## src/rtl/teclado_atm.sv

```systemverilog
// teclado_atm: keypad front-end for the ATM controller.
// Synchronizes and debounces a raw keypad, turns each accepted press into a
// single key event, and either forwards PIN digits or accumulates a decimal
// amount that is committed on ENTER.
module teclado_atm #(
  parameter int DEBOUNCE_CYCLES = 16,
  parameter int MAX_DIGITOS     = 9
) (
  input  logic        CLK,
  input  logic        RESET,
  input  logic        modo_monto,
  input  logic        tecla_activa,
  input  logic [3:0]  tecla_codigo,
  output logic [3:0]  digito,
  output logic        digito_stb,
  output logic [31:0] monto,
  output logic        monto_stb,
  output logic        entrada_error
);

  typedef enum logic [1:0] {
    S_REPOSO,
    S_FILTRO_PRESION,
    S_PRESIONADA,
    S_FILTRO_LIBERA
  } estado_t;

  localparam logic [16:0] DEB  = 17'(DEBOUNCE_CYCLES);
  localparam logic [3:0]  MAXD = 4'(MAX_DIGITOS);

  // Two-flop synchronizers for the asynchronous keypad lines
  logic       r_act_m, r_act_s;
  logic [3:0] r_cod_m, r_cod_s;

  // Debounce state
  estado_t     r_estado, w_estado_next;
  logic [15:0] r_cnt, w_cnt_next;
  logic [3:0]  r_cod, w_cod_next;
  logic [16:0] w_cnt_inc;
  logic        w_evento;

  // Event decode / accumulator state
  logic        r_modo_prev;
  logic [31:0] r_acc;
  logic [3:0]  r_cuenta;
  logic [3:0]  r_digito;
  logic        r_dig_stb;
  logic [31:0] r_monto;
  logic        r_monto_stb;
  logic        r_err;

  logic [31:0] w_acc_x10, w_acc_dig;
  logic        w_es_digito, w_es_enter, w_es_borrar;

  // Bring tecla_activa and tecla_codigo into the CLK domain
  always_ff @(posedge CLK or negedge RESET) begin
    if (!RESET) begin
      r_act_m <= 1'b0;
      r_act_s <= 1'b0;
      r_cod_m <= 4'd0;
      r_cod_s <= 4'd0;
    end else begin
      r_act_m <= tecla_activa;
      r_act_s <= r_act_m;
      r_cod_m <= tecla_codigo;
      r_cod_s <= r_cod_m;
    end
  end

  // Debounce FSM state register
  always_ff @(posedge CLK or negedge RESET) begin
    if (!RESET) begin
      r_estado <= S_REPOSO;
      r_cnt    <= 16'd0;
      r_cod    <= 4'd0;
    end else begin
      r_estado <= w_estado_next;
      r_cnt    <= w_cnt_next;
      r_cod    <= w_cod_next;
    end
  end

  assign w_cnt_inc = {1'b0, r_cnt} + 17'd1;

  // Debounce FSM next state; evento fires on the cycle the press count is reached
  always_comb begin
    w_estado_next = r_estado;
    w_cnt_next    = r_cnt;
    w_cod_next    = r_cod;
    w_evento      = 1'b0;
    case (r_estado)
      S_REPOSO: begin
        if (r_act_s) begin
          w_cod_next = r_cod_s;
          w_cnt_next = 16'd1;
          // A one-cycle filter is already satisfied by the first sample
          if (DEB <= 17'd1) begin
            w_evento      = 1'b1;
            w_estado_next = S_PRESIONADA;
          end else begin
            w_estado_next = S_FILTRO_PRESION;
          end
        end
      end
      S_FILTRO_PRESION: begin
        if (!r_act_s || (r_cod_s != r_cod)) begin
          w_cnt_next    = 16'd0;
          w_estado_next = S_REPOSO;
        end else begin
          w_cnt_next = w_cnt_inc[15:0];
          if (w_cnt_inc >= DEB) begin
            w_evento      = 1'b1;
            w_estado_next = S_PRESIONADA;
          end
        end
      end
      S_PRESIONADA: begin
        if (!r_act_s) begin
          w_cnt_next    = 16'd1;
          w_estado_next = S_FILTRO_LIBERA;
        end
      end
      S_FILTRO_LIBERA: begin
        if (r_act_s) begin
          w_estado_next = S_PRESIONADA;
        end else begin
          w_cnt_next = w_cnt_inc[15:0];
          if (w_cnt_inc >= DEB) begin
            w_cnt_next    = 16'd0;
            w_estado_next = S_REPOSO;
          end
        end
      end
      default: begin
        w_cnt_next    = 16'd0;
        w_estado_next = S_REPOSO;
      end
    endcase
  end

  // Key classification and acc*10 + d using shifts only
  assign w_es_digito = (w_cod_next <= 4'd9);
  assign w_es_enter  = (w_cod_next == 4'hA);
  assign w_es_borrar = (w_cod_next == 4'hB);
  assign w_acc_x10   = (r_acc << 3) + (r_acc << 1);
  assign w_acc_dig   = w_acc_x10 + {28'd0, w_cod_next};

  // Decode each key event into registered strobes and the amount accumulator
  always_ff @(posedge CLK or negedge RESET) begin
    if (!RESET) begin
      r_modo_prev <= 1'b0;
      r_acc       <= 32'd0;
      r_cuenta    <= 4'd0;
      r_digito    <= 4'd0;
      r_dig_stb   <= 1'b0;
      r_monto     <= 32'd0;
      r_monto_stb <= 1'b0;
      r_err       <= 1'b0;
    end else begin
      r_dig_stb   <= 1'b0;
      r_monto_stb <= 1'b0;
      r_err       <= 1'b0;
      r_modo_prev <= modo_monto;
      if (w_evento) begin
        if (!modo_monto) begin
          if (w_es_digito) begin
            r_digito  <= w_cod_next;
            r_dig_stb <= 1'b1;
          end else if (!w_es_enter && !w_es_borrar) begin
            r_err <= 1'b1;
          end
        end else begin
          if (w_es_digito) begin
            if (r_cuenta < MAXD) begin
              r_acc    <= w_acc_dig;
              r_cuenta <= r_cuenta + 4'd1;
            end else begin
              r_err <= 1'b1;
            end
          end else if (w_es_enter) begin
            if (r_cuenta != 4'd0) begin
              r_monto     <= r_acc;
              r_monto_stb <= 1'b1;
              r_acc       <= 32'd0;
              r_cuenta    <= 4'd0;
            end else begin
              r_err <= 1'b1;
            end
          end else if (w_es_borrar) begin
            r_acc    <= 32'd0;
            r_cuenta <= 4'd0;
          end else begin
            r_err <= 1'b1;
          end
        end
      end
      // A mode switch abandons any partially typed amount
      if (modo_monto != r_modo_prev) begin
        r_acc    <= 32'd0;
        r_cuenta <= 4'd0;
      end
    end
  end

  assign digito        = r_digito;
  assign digito_stb    = r_dig_stb;
  assign monto         = r_monto;
  assign monto_stb     = r_monto_stb;
  assign entrada_error = r_err;

endmodule

```

## config.mk

```make
export PLATFORM = ihp-sg13g2
export DESIGN_NAME = teclado_atm
export DESIGN_NICKNAME = d
export VERILOG_FILES = /design/src/rtl/teclado_atm.sv
export SDC_FILE = /design/constraint.sdc
export NUM_CORES = 1
export LEC_CHECK = 0
export BUFFER_PORTS_ARGS = -buffer_cell sg13g2_buf_2
export CAP_MARGIN = 40
export CORE_MARGIN = 25
export CORE_UTILIZATION = 38
export DETAILED_ROUTE_END_ITERATION = 8
export SYNTH_ARGS = -nofsm -noshare
export SYNTH_HDL_FRONTEND = slang
export SYNTH_SLANG_ARGS = --single-unit
```

## constraint.sdc

```tcl
create_clock -name CLK -period 2.64 [get_ports CLK]
set_input_delay 0.132 -clock CLK [delete_from_list [all_inputs] [get_ports CLK]]
set_output_delay 0.132 -clock CLK [all_outputs]
set_load 0.005 [all_outputs]
```

==> metrics.txt, run 1 <==
outcome=finished, violations left; violated checks=fanout limit; reg2reg end=r_acc[24]$_DFFE_PN0P_; cells on worst reg2reg path=11; dpl cells=between 1000 and 1500; mapped cell area=14400 µm²; max-fanout violation count=1; Row Count=slightly above 50; H-tree depth=4; Unique masters post-synth=33; total negative slack=0 ps; Max Freq=about 430 MHz; DR iter-0 viols=approximately 340; DRC errors left=0; RD Place Congestion=0.482; Port Buffer Count=46; Final #Nets=1132; post-synth net total=1057; layout overhead on the synthesized area=8.45%; Startpoint Class=register; r2r startpoint=r_act_s$_DFF_PN0_; Die Span Y=245 µm; first-pass GRT wire length=44500 µm; drt first pass iters=4; Top Ports=47; n_taps=0; Clk pin slew, worst setup/hold paths=about 30 ps; total leakage power=between 1000 and 1500 nW; clock skew=just under 10 ps; post-CTS setup repair buffer count=0; Finished Layout Cells=1126; die area=60000 µm²; vias in the first global route=7140; # diodes=0; CTS tree=done; relative slew slack=83.2%; Peak VDD IR=approximately 6600 µV; crit-path max FO=8; Post-Route WL=27500 µm; post-synthesis cell count=1049; critical path type=reg -> reg; Post-CTS Resized=0; # setup viols final=0; Synth Warn #=1; Metal2 WL=approximately 14000 µm; average cell area after synthesis=13.8 µm²; pins over their slew limit=0; vias per cell=roughly 6.4; CP required=2820 ps; initial antenna violation count=0; Starting Density=38.5%; HPWL after DPL=roughly 21000 µm; Seq/Total Area, Yosys=a little over a third; internal reg-to-reg setup slack=320 ps; share of cells above drive strength 1=6.48%; number of fill cells in the layout=2350; core area=between 30000 and 40000 µm²; commonest non-fill, non-tap cells in the layout=o21ai_1, nand2_1, dfrbpq_1; grt ovf=0; Tcrit/Tclk final=87.8%; max-cap check violation count=0; final core occ=41.8%; crit end category=register; Clock Latency Late Sink=300 ps; clk sink count=108; chip width=around 240 µm; Clock Tree Buf Depth=2; Detail Route Antenna Nets=0; total clock buffers created by CTS=17; Routed WL per cell=around 24 µm; most common cell after layout, fill and taps aside=o21ai_1; pwr/cell area=241 nW/µm²; post-layout min period=2320 ps; Vias=7194; largest net degree at the start of global routing=17; Total Power=3.77 mW; Yosys reg bits=108; RSZ-0062 raised after global routing=no; hold buffer count at cts=6; Total GRT Usage=6.03%; WL Metal4=598 µm; final hold vios=0; arrival time at the worst endpoint=2500 ps; worst slew pin tran=roughly 420 ps; Root Driver=buf_8; Worst Hold Class=in -> async; Metal3 WL=12800 µm
-- cells in the mapped netlist, drive strengths merged --
| master | count | area (µm²) |
|---|---|---|
| and4 | 7 | 102 |
| nand2b | 20 | 181 |
| xnor2 | 56 | 813 |
| nand4 | 17 | 185 |
| or2 | 17 | 154 |
| buf | 103 | 853 |
| a21oi | 73 | 668 |
| a21o | 16 | 203 |
| nand3b | 12 | 152 |
| and2 | 20 | 181 |
| dfrbpq | 108 | 5290 |
| inv | 45 | 245 |
| nor3 | 26 | 236 |
| nand2 | 135 | 980 |
| nand3 | 33 | 299 |
| or4 | 8 | 116 |
| or3 | 9 | 114 |
| nor4 | 16 | 185 |
| nor2b | 17 | 154 |
| o21ai | 136 | 1230 |
| a221oi | 10 | 145 |
| a22oi | 24 | 260 |
| mux2 | 40 | 726 |
| xor2 | 24 | 348 |
| nor2 | 67 | 490 |
| and3 | 10 | 127 |
-- where the power goes --
part	internal (mW)	switching, mW	total [mW]
registers	2.23	0.0142	2.24
logic	0.0440	0.0778	0.122
clock network	0.912	0.493	1.41
total	3.19	0.585	3.77
-- routing by layer --
metal	vias to the layer above	global-route usage (%)	share of wire (%)
Metal1	3818	-	-
Metal2	3271	14.4	51
Metal3	105	10.0	46
Metal4	0	0.0566	2.2
Metal5	-	0	0
-- area by class of cell --
cell class                 count  area, µm²  area share [%]
sequential                   108       5290            33.8
timing repair buffer         159       1300            8.32
clock inverter                 4       21.8           0.139
clock buffer                  17        749            4.78
inverter                      45        245            1.56
multi-input combinational    793       8060            51.4
-- stage by stage --
| stage | hold slack (ps) | setup slack (ps) | cell area (µm²) |
|---|---|---|---|
| 2_1_floorplan | 164 | 681 | 14400 |
| 3_3_place_gp | 186 | 391 | 14800 |
| 3_5_place_dp | 184 | 326 | 14800 |
| 4_1_cts | 101 | 315 | 15700 |
| 5_1_grt | 109 | 60.1 | 15700 |
| 6_report | 100 | 322 | 15700 |
-- sequential cells by signal (all words and copies together), names as in the netlist, 2 cells and up --
signal    cells
digito        4
monto        32
r_acc        32
r_cnt        16
r_cod         4
r_cod_m       4
r_cod_s       4
r_cuenta      4
r_estado      2
-- how the worst max path moves through the flow --
stage | slack [ps] | startpoint | endpoint
final | 320 | r_act_s$_DFF_PN0_ | r_acc[24]$_DFFE_PN0P_
after global routing | 60 | r_act_s$_DFF_PN0_ | r_acc[24]$_DFFE_PN0P_
after CTS | 310 | r_act_s$_DFF_PN0_ | r_acc[24]$_DFFE_PN0P_
after detailed placement | 330 | r_act_s$_DFF_PN0_ | r_acc[24]$_DFFE_PN0P_
after global placement | 390 | r_act_s$_DFF_PN0_ | r_acc[13]$_DFFE_PN0P_
after floorplan | 680 | r_estado[1]$_DFFE_PN0P_ | r_acc[24]$_DFFE_PN0P_
-- kinds of logic after synthesis --
family          Yosys count  synth area share [%]
xor+xnor                 80                  8.04
simple gates            414                  25.3
flops                   108                  36.6
mux                      40                  5.02
buf+inv                 148                  7.60
compound gates          259                  17.4
-- worst max-delay path: stages, from the launching register on --
cell and delay (ps):
dfrbpq_1 260, inv_1 160, or4_1 230, nand3b_1 80, mux2_1 250, or3_1 200
a221oi_1 350, o21ai_1 180, and3_2 150, a221oi_1 160, nand3b_1 110, nand3b_1 70
(Power assumes the default switching activity.)
==> run 2, diff against run 1 <==
clock period = 2.3 ns   (was 2.64 ns; I/O delays follow)
==> metrics.txt, run 2 (synthesis gave the netlist of run 1 again) <==
DR iter-0 viols=289 (-14%); grt ovf=0 (unchanged); Max Freq=463 MHz (+7.3%); Total Power=4.32 mW (+15%); chip width=245 µm (unchanged); CP required=2480 ps (-340 ps); vias per cell=6.37 (-0.36%); sequential cell area=5290 µm² (unchanged); n_taps=0 (unchanged); dpl cells=1112 (+1.2%); RD Place Congestion=0.483 (+0.21%); die area=60000 µm² (unchanged); Routed WL per cell=24.8 µm (+1.7%); layout overhead on the synthesized area=9.95%; Clock Latency Late Sink=300 ps (about the same); number of fill cells in the layout=2356 (+0.26%); Startpoint Class=register; internal reg-to-reg setup slack=140 ps (-180 ps); max-fanout violation count=1 (unchanged); violated checks=fanout limit; Total GRT Usage=6.20% (+0.17 points); drt first pass iters=4 (unchanged); Clk pin slew, worst setup/hold paths=30 ps (about the same); # diodes=0 (unchanged); Detail Route Antenna Nets=0 (unchanged); largest net degree at the start of global routing=17 (unchanged); worst slew pin tran=367 ps (-54.9 ps); most common cell after layout, fill and taps aside=o21ai_1; Post-Route WL=28400 µm (+3.3%); clock skew=6.73 ps (-3.10 ps); outcome=finished, violations left; Metal3 WL=13000 µm (+2.2%); fin worst setup slack=141 ps (-182 ps); critical path type=reg -> reg; total clock buffers created by CTS=17 (unchanged); max-cap check violation count=0 (unchanged); total leakage power=1420 nW (-1.2%); pwr/cell area=272 nW/µm² (+13%); share of cells above drive strength 1=7.87% (+1.4 points); arrival time at the worst endpoint=2340 ps (-160 ps); commonest non-fill, non-tap cells in the layout=o21ai_1, nand2_1, dfrbpq_1; Vias=7283 (+1.2%); Top Ports=47 (unchanged); Tcrit/Tclk final=93.9% (+6.1 points); initial antenna violation count=0 (unchanged); Die Span Y=245 µm (unchanged); crit end category=register; HPWL after DPL=21900 µm (+2.6%); post-layout min period=2160 ps (-158 ps); total negative slack=0 ps (unchanged); Finished Layout Cells=1144 (+1.6%); DRC errors left=0 (unchanged); Root Driver=buf_8; Metal2 WL=14800 µm (+4.5%); H-tree depth=4 (unchanged); Starting Density=38.5% (unchanged); RSZ-0062 raised after global routing=yes; Peak VDD IR=10300 µV (+55%); core area=37500 µm² (unchanged); pins over their slew limit=0 (unchanged); Clock Tree Buf Depth=2 (unchanged); # setup viols final=0 (unchanged); CTS tree=done; vias in the first global route=7310 (+2.4%); relative slew slack=85.4% (+2.2 points); dpl ws=126 ps (-200 ps); final hold vios=0 (unchanged); Port Buffer Count=46 (unchanged); first-pass GRT wire length=45800 µm (+2.8%); clk sink count=108 (unchanged); multi-input logic area=8080 µm² (+0.34%); crit-path max FO=7 (-1); Worst Hold Class=in -> async; Row Count=51 (unchanged); Final #Nets=1150 (+1.6%); WL Metal4=600 µm (+0.33%)
run 2: cell count changes in the layout (fill, tap and decap cells not counted), sizes merged:
cell  previous run  this run
buf            170       188
run 2: final timing paths:
kind	start	depth (start not counted)	to
max	r_estado[0]$_DFFE_PN0P_	12	r_acc[18]$_DFFE_PN0P_
min	RESET	1	r_acc[14]$_DFFE_PN0P_
max reg2reg	r_estado[0]$_DFFE_PN0P_	12	r_acc[18]$_DFFE_PN0P_
min reg2reg	r_cod_m[0]$_DFF_PN0_	0	r_cod_s[0]$_DFF_PN0_
max in group asynchronous	RESET	4	r_cnt[0]$_DFFE_PN0P_
min in group CLK	r_cod_m[0]$_DFF_PN0_	0	r_cod_s[0]$_DFF_PN0_
run 2: layer usage:
metal	vias to the layer above	part of all wire, %	GRT usage (%)
Metal5	-	0.0070	0
Metal1	3852	-	-
Metal4	2	2.1	0
Metal2	3312	52	14.9
Metal3	117	46	10.3
run 2: final cells by class:
type / instances / area share [%]
Multi-Input combinational cell: 793 / 50.9
Clock buffer: 17 / 4.72
Inverter: 45 / 1.55
Clock inverter: 4 / 0.137
Timing Repair Buffer: 177 / 9.38
Sequential cell: 108 / 33.3
run 2: repair_timing:
item                                    4_1_cts  5_1_grt
endpoints found under the hold margin         6        0
endpoints found under the setup margin        0        9
hold buffers                                  6        0
resized for setup                             0        6
setup buffers                                 0        5
run 2: power by group:
group / switching, mW / internal [mW]
sequential: 0.0162 / 2.56
combinational: 0.0905 / 0.0518
clock: 0.556 / 1.05
run 2: through the flow:
stage | hold slack [ps] | util (%) | cell area (µm²)
3_5_place_dp | 185 | 39.9 | 14900
6_report | 81.1 | 42.4 | 15900
2_1_floorplan | 147 | - | 14400
5_1_grt | 87.5 | 42.4 | 15900
4_1_cts | 94.0 | 42.2 | 15800
3_3_place_gp | 186 | 39.9 | 14900
run 2: critical path, stage by stage (launching register included):
cell and delay [ps]:
dfrbpq_1 230, or2_1 180, o21ai_1 200, nand3_1 140
a221oi_1 230, or3_1 160, a221oi_1 110, buf_1 130
nor4_1 130, nor4_1 70, nor4_1 230, or4_1 160
nand3_1 60
==> run 3, diff against run 2 <==
==> constraint.sdc (replaced) <==
create_clock -name CLK -period 2.3 [get_ports CLK]
set_input_delay 0.23 -clock CLK [delete_from_list [all_inputs] [get_ports CLK]]
set_output_delay 0.23 -clock CLK [all_outputs]
set_load 0.005 [all_outputs]
==> metrics.txt, run 3 (synthesis gave the netlist of run 1 again) <==
outcome=finished, violations left; violated checks=fanout limit; RSZ-0062 raised after global routing=no; core area=37500 µm² (unchanged); final hold vios=0 (unchanged); DR iter-0 viols=376 (+30%); Routed WL per cell=24.2 µm (-2.6%); placed inst area=15000 µm² (about the same); Worst Setup SP=r_acc[2]$_DFFE_PN0P_; max-fanout violation count=1 (unchanged); clock skew=18.3 ps (+11.5 ps); grt ovf=0 (unchanged); Post-Route WL=27800 µm (-2.1%); pins over their slew limit=0 (unchanged); first-pass GRT wire length=45500 µm (-0.49%); Starting Density=38.5% (unchanged); arrival time at the worst endpoint=2300 ps (-40 ps); n_taps=0 (unchanged); Port Buffer Count=46 (unchanged); Vias=7280 (-0.041%); # setup viols final=0 (unchanged); design area=15900 µm² (+0.18%); crit-path max FO=7 (unchanged); most common cell after layout, fill and taps aside=o21ai_1; Clock Latency Late Sink=310 ps (about the same); crit end category=register; Startpoint Class=register; Clock Tree Buf Depth=2 (unchanged); CTS tree=done; dpl ws=124 ps (-1.76 ps); # diodes=0 (unchanged); reg2reg end=r_acc[24]$_DFFE_PN0P_; Tcrit/Tclk final=92.3% (-1.6 points); total leakage power=1420 nW (about the same); Total Power=4.33 mW (+0.23%); post-layout min period=2120 ps (-36.3 ps); hold depth=1; Max Freq=471 MHz (+1.7%); CP required=2470 ps (about the same); HPWL after DPL=21800 µm (-0.33%); Slowest Stage Delay on Critical Path=230 ps (about the same); Worst path slowest cell=dfrbpq_1; layout overhead on the synthesized area=10.1%; clk sink count=108 (unchanged); Worst Hold Class=in -> reg; chip width=245 µm (unchanged); r2r startpoint=r_acc[2]$_DFFE_PN0P_; vias per cell=6.32 (-0.65%); drt first pass iters=5 (+1); Finished Layout Cells=1151 (+0.61%); relative slew slack=85.3% (about the same); critical path's most frequent cell=nand3b_1; critical path type=reg -> reg; dpl cells=1115 (+0.27%); internal reg-to-reg setup slack=180 ps (+40 ps); Worst Min Path Start=modo_monto; Root Driver=buf_8; Total GRT Usage=6.11% (-0.089 points); vias in the first global route=7452 (+1.9%); Row Count=51 (unchanged); largest net degree at the start of global routing=17 (unchanged); final core occ=42.5% (+0.077 points); RD Place Congestion=0.486 (+0.50%); DRC errors left=0 (unchanged); Detail Route Antenna Nets=0 (unchanged); cells on worst reg2reg path=12 (unchanged); worst slew pin tran=369 ps (+2.04 ps); H-tree depth=4 (unchanged); hold endpoint=r_modo_prev$_DFF_PN0_; worst-path cell chain=inv_1, or4_1, nand3b_1, mux2_2, or3_1, a221oi_1, buf_1, o21ai_1, and3_2, a221oi_1, nand3b_1, nand3b_1; total negative slack=0 ps (unchanged); die area=60000 µm² (unchanged); fin worst setup slack=177 ps (+36.3 ps); Final #Nets=1157 (+0.61%); Top Ports=47 (unchanged); Die Span Y=245 µm (unchanged); Clk pin slew, worst setup/hold paths=30 ps (about the same); initial antenna violation count=0 (unchanged); Fin Hold WS=62.6 ps (-18.6 ps); Peak VDD IR=9370 µV (-8.8%); total clock buffers created by CTS=17 (unchanged); max-cap check violation count=0 (unchanged); share of cells above drive strength 1=7.82% (-0.048 points); commonest non-fill, non-tap cells in the layout=o21ai_1, nand2_1, buf_1; pwr/cell area=272 nW/µm² (about the same)
==> run 3: how the worst max path moves through the flow <==
stage,end,cells past startpoint
finish,r_acc[24]$_DFFE_PN0P_,12
global route,r_acc[18]$_DFFE_PN0P_,12
CTS,r_acc[18]$_DFFE_PN0P_,12
detailed placement,r_acc[18]$_DFFE_PN0P_,12
global placement,r_acc[31]$_DFFE_PN0P_,12
floorplan,r_acc[24]$_DFFE_PN0P_,15
==> run 3: final cells by class <==
cell class,count,area [µm²]
inverters,45,245
fillers,2341,21600
repair buffers,184,1520
flip-flops and latches,108,5290
clock buffers,17,749
multi-input cells,793,8080
clock inverters,4,21.8
==> run 3: timing repair <==
action	4_1_cts	5_1_grt
hold buffers	3	2
endpoints found under the hold margin	3	2
setup buffers	0	10
endpoints found under the setup margin	0	16
gates resized for setup	0	8
==> run 3: critical path, delay by kind of cell, from the launching register on <==
kind / cells / cell delay (ps)
flops: 1 / 230
mux: 1 / 230
simple gates: 6 / 800
buf+inv: 2 / 270
compound gates: 3 / 460
==> run 3: metal layers <==
layer   up-vias  routed length [µm]  track usage (%)
Metal1     3864                   -                -
Metal2     3298               14400             14.5
Metal3      118               12900             10.3
Metal4        0                 547           0.0425
Metal5        -                   0                0
==> run 3: report_power, final <==
group / total (mW) / switching, mW / internal (mW)
sequential: 2.58 / 0.0161 / 2.56
clock: 1.61 / 0.562 / 1.05
combinational: 0.146 / 0.0905 / 0.0549
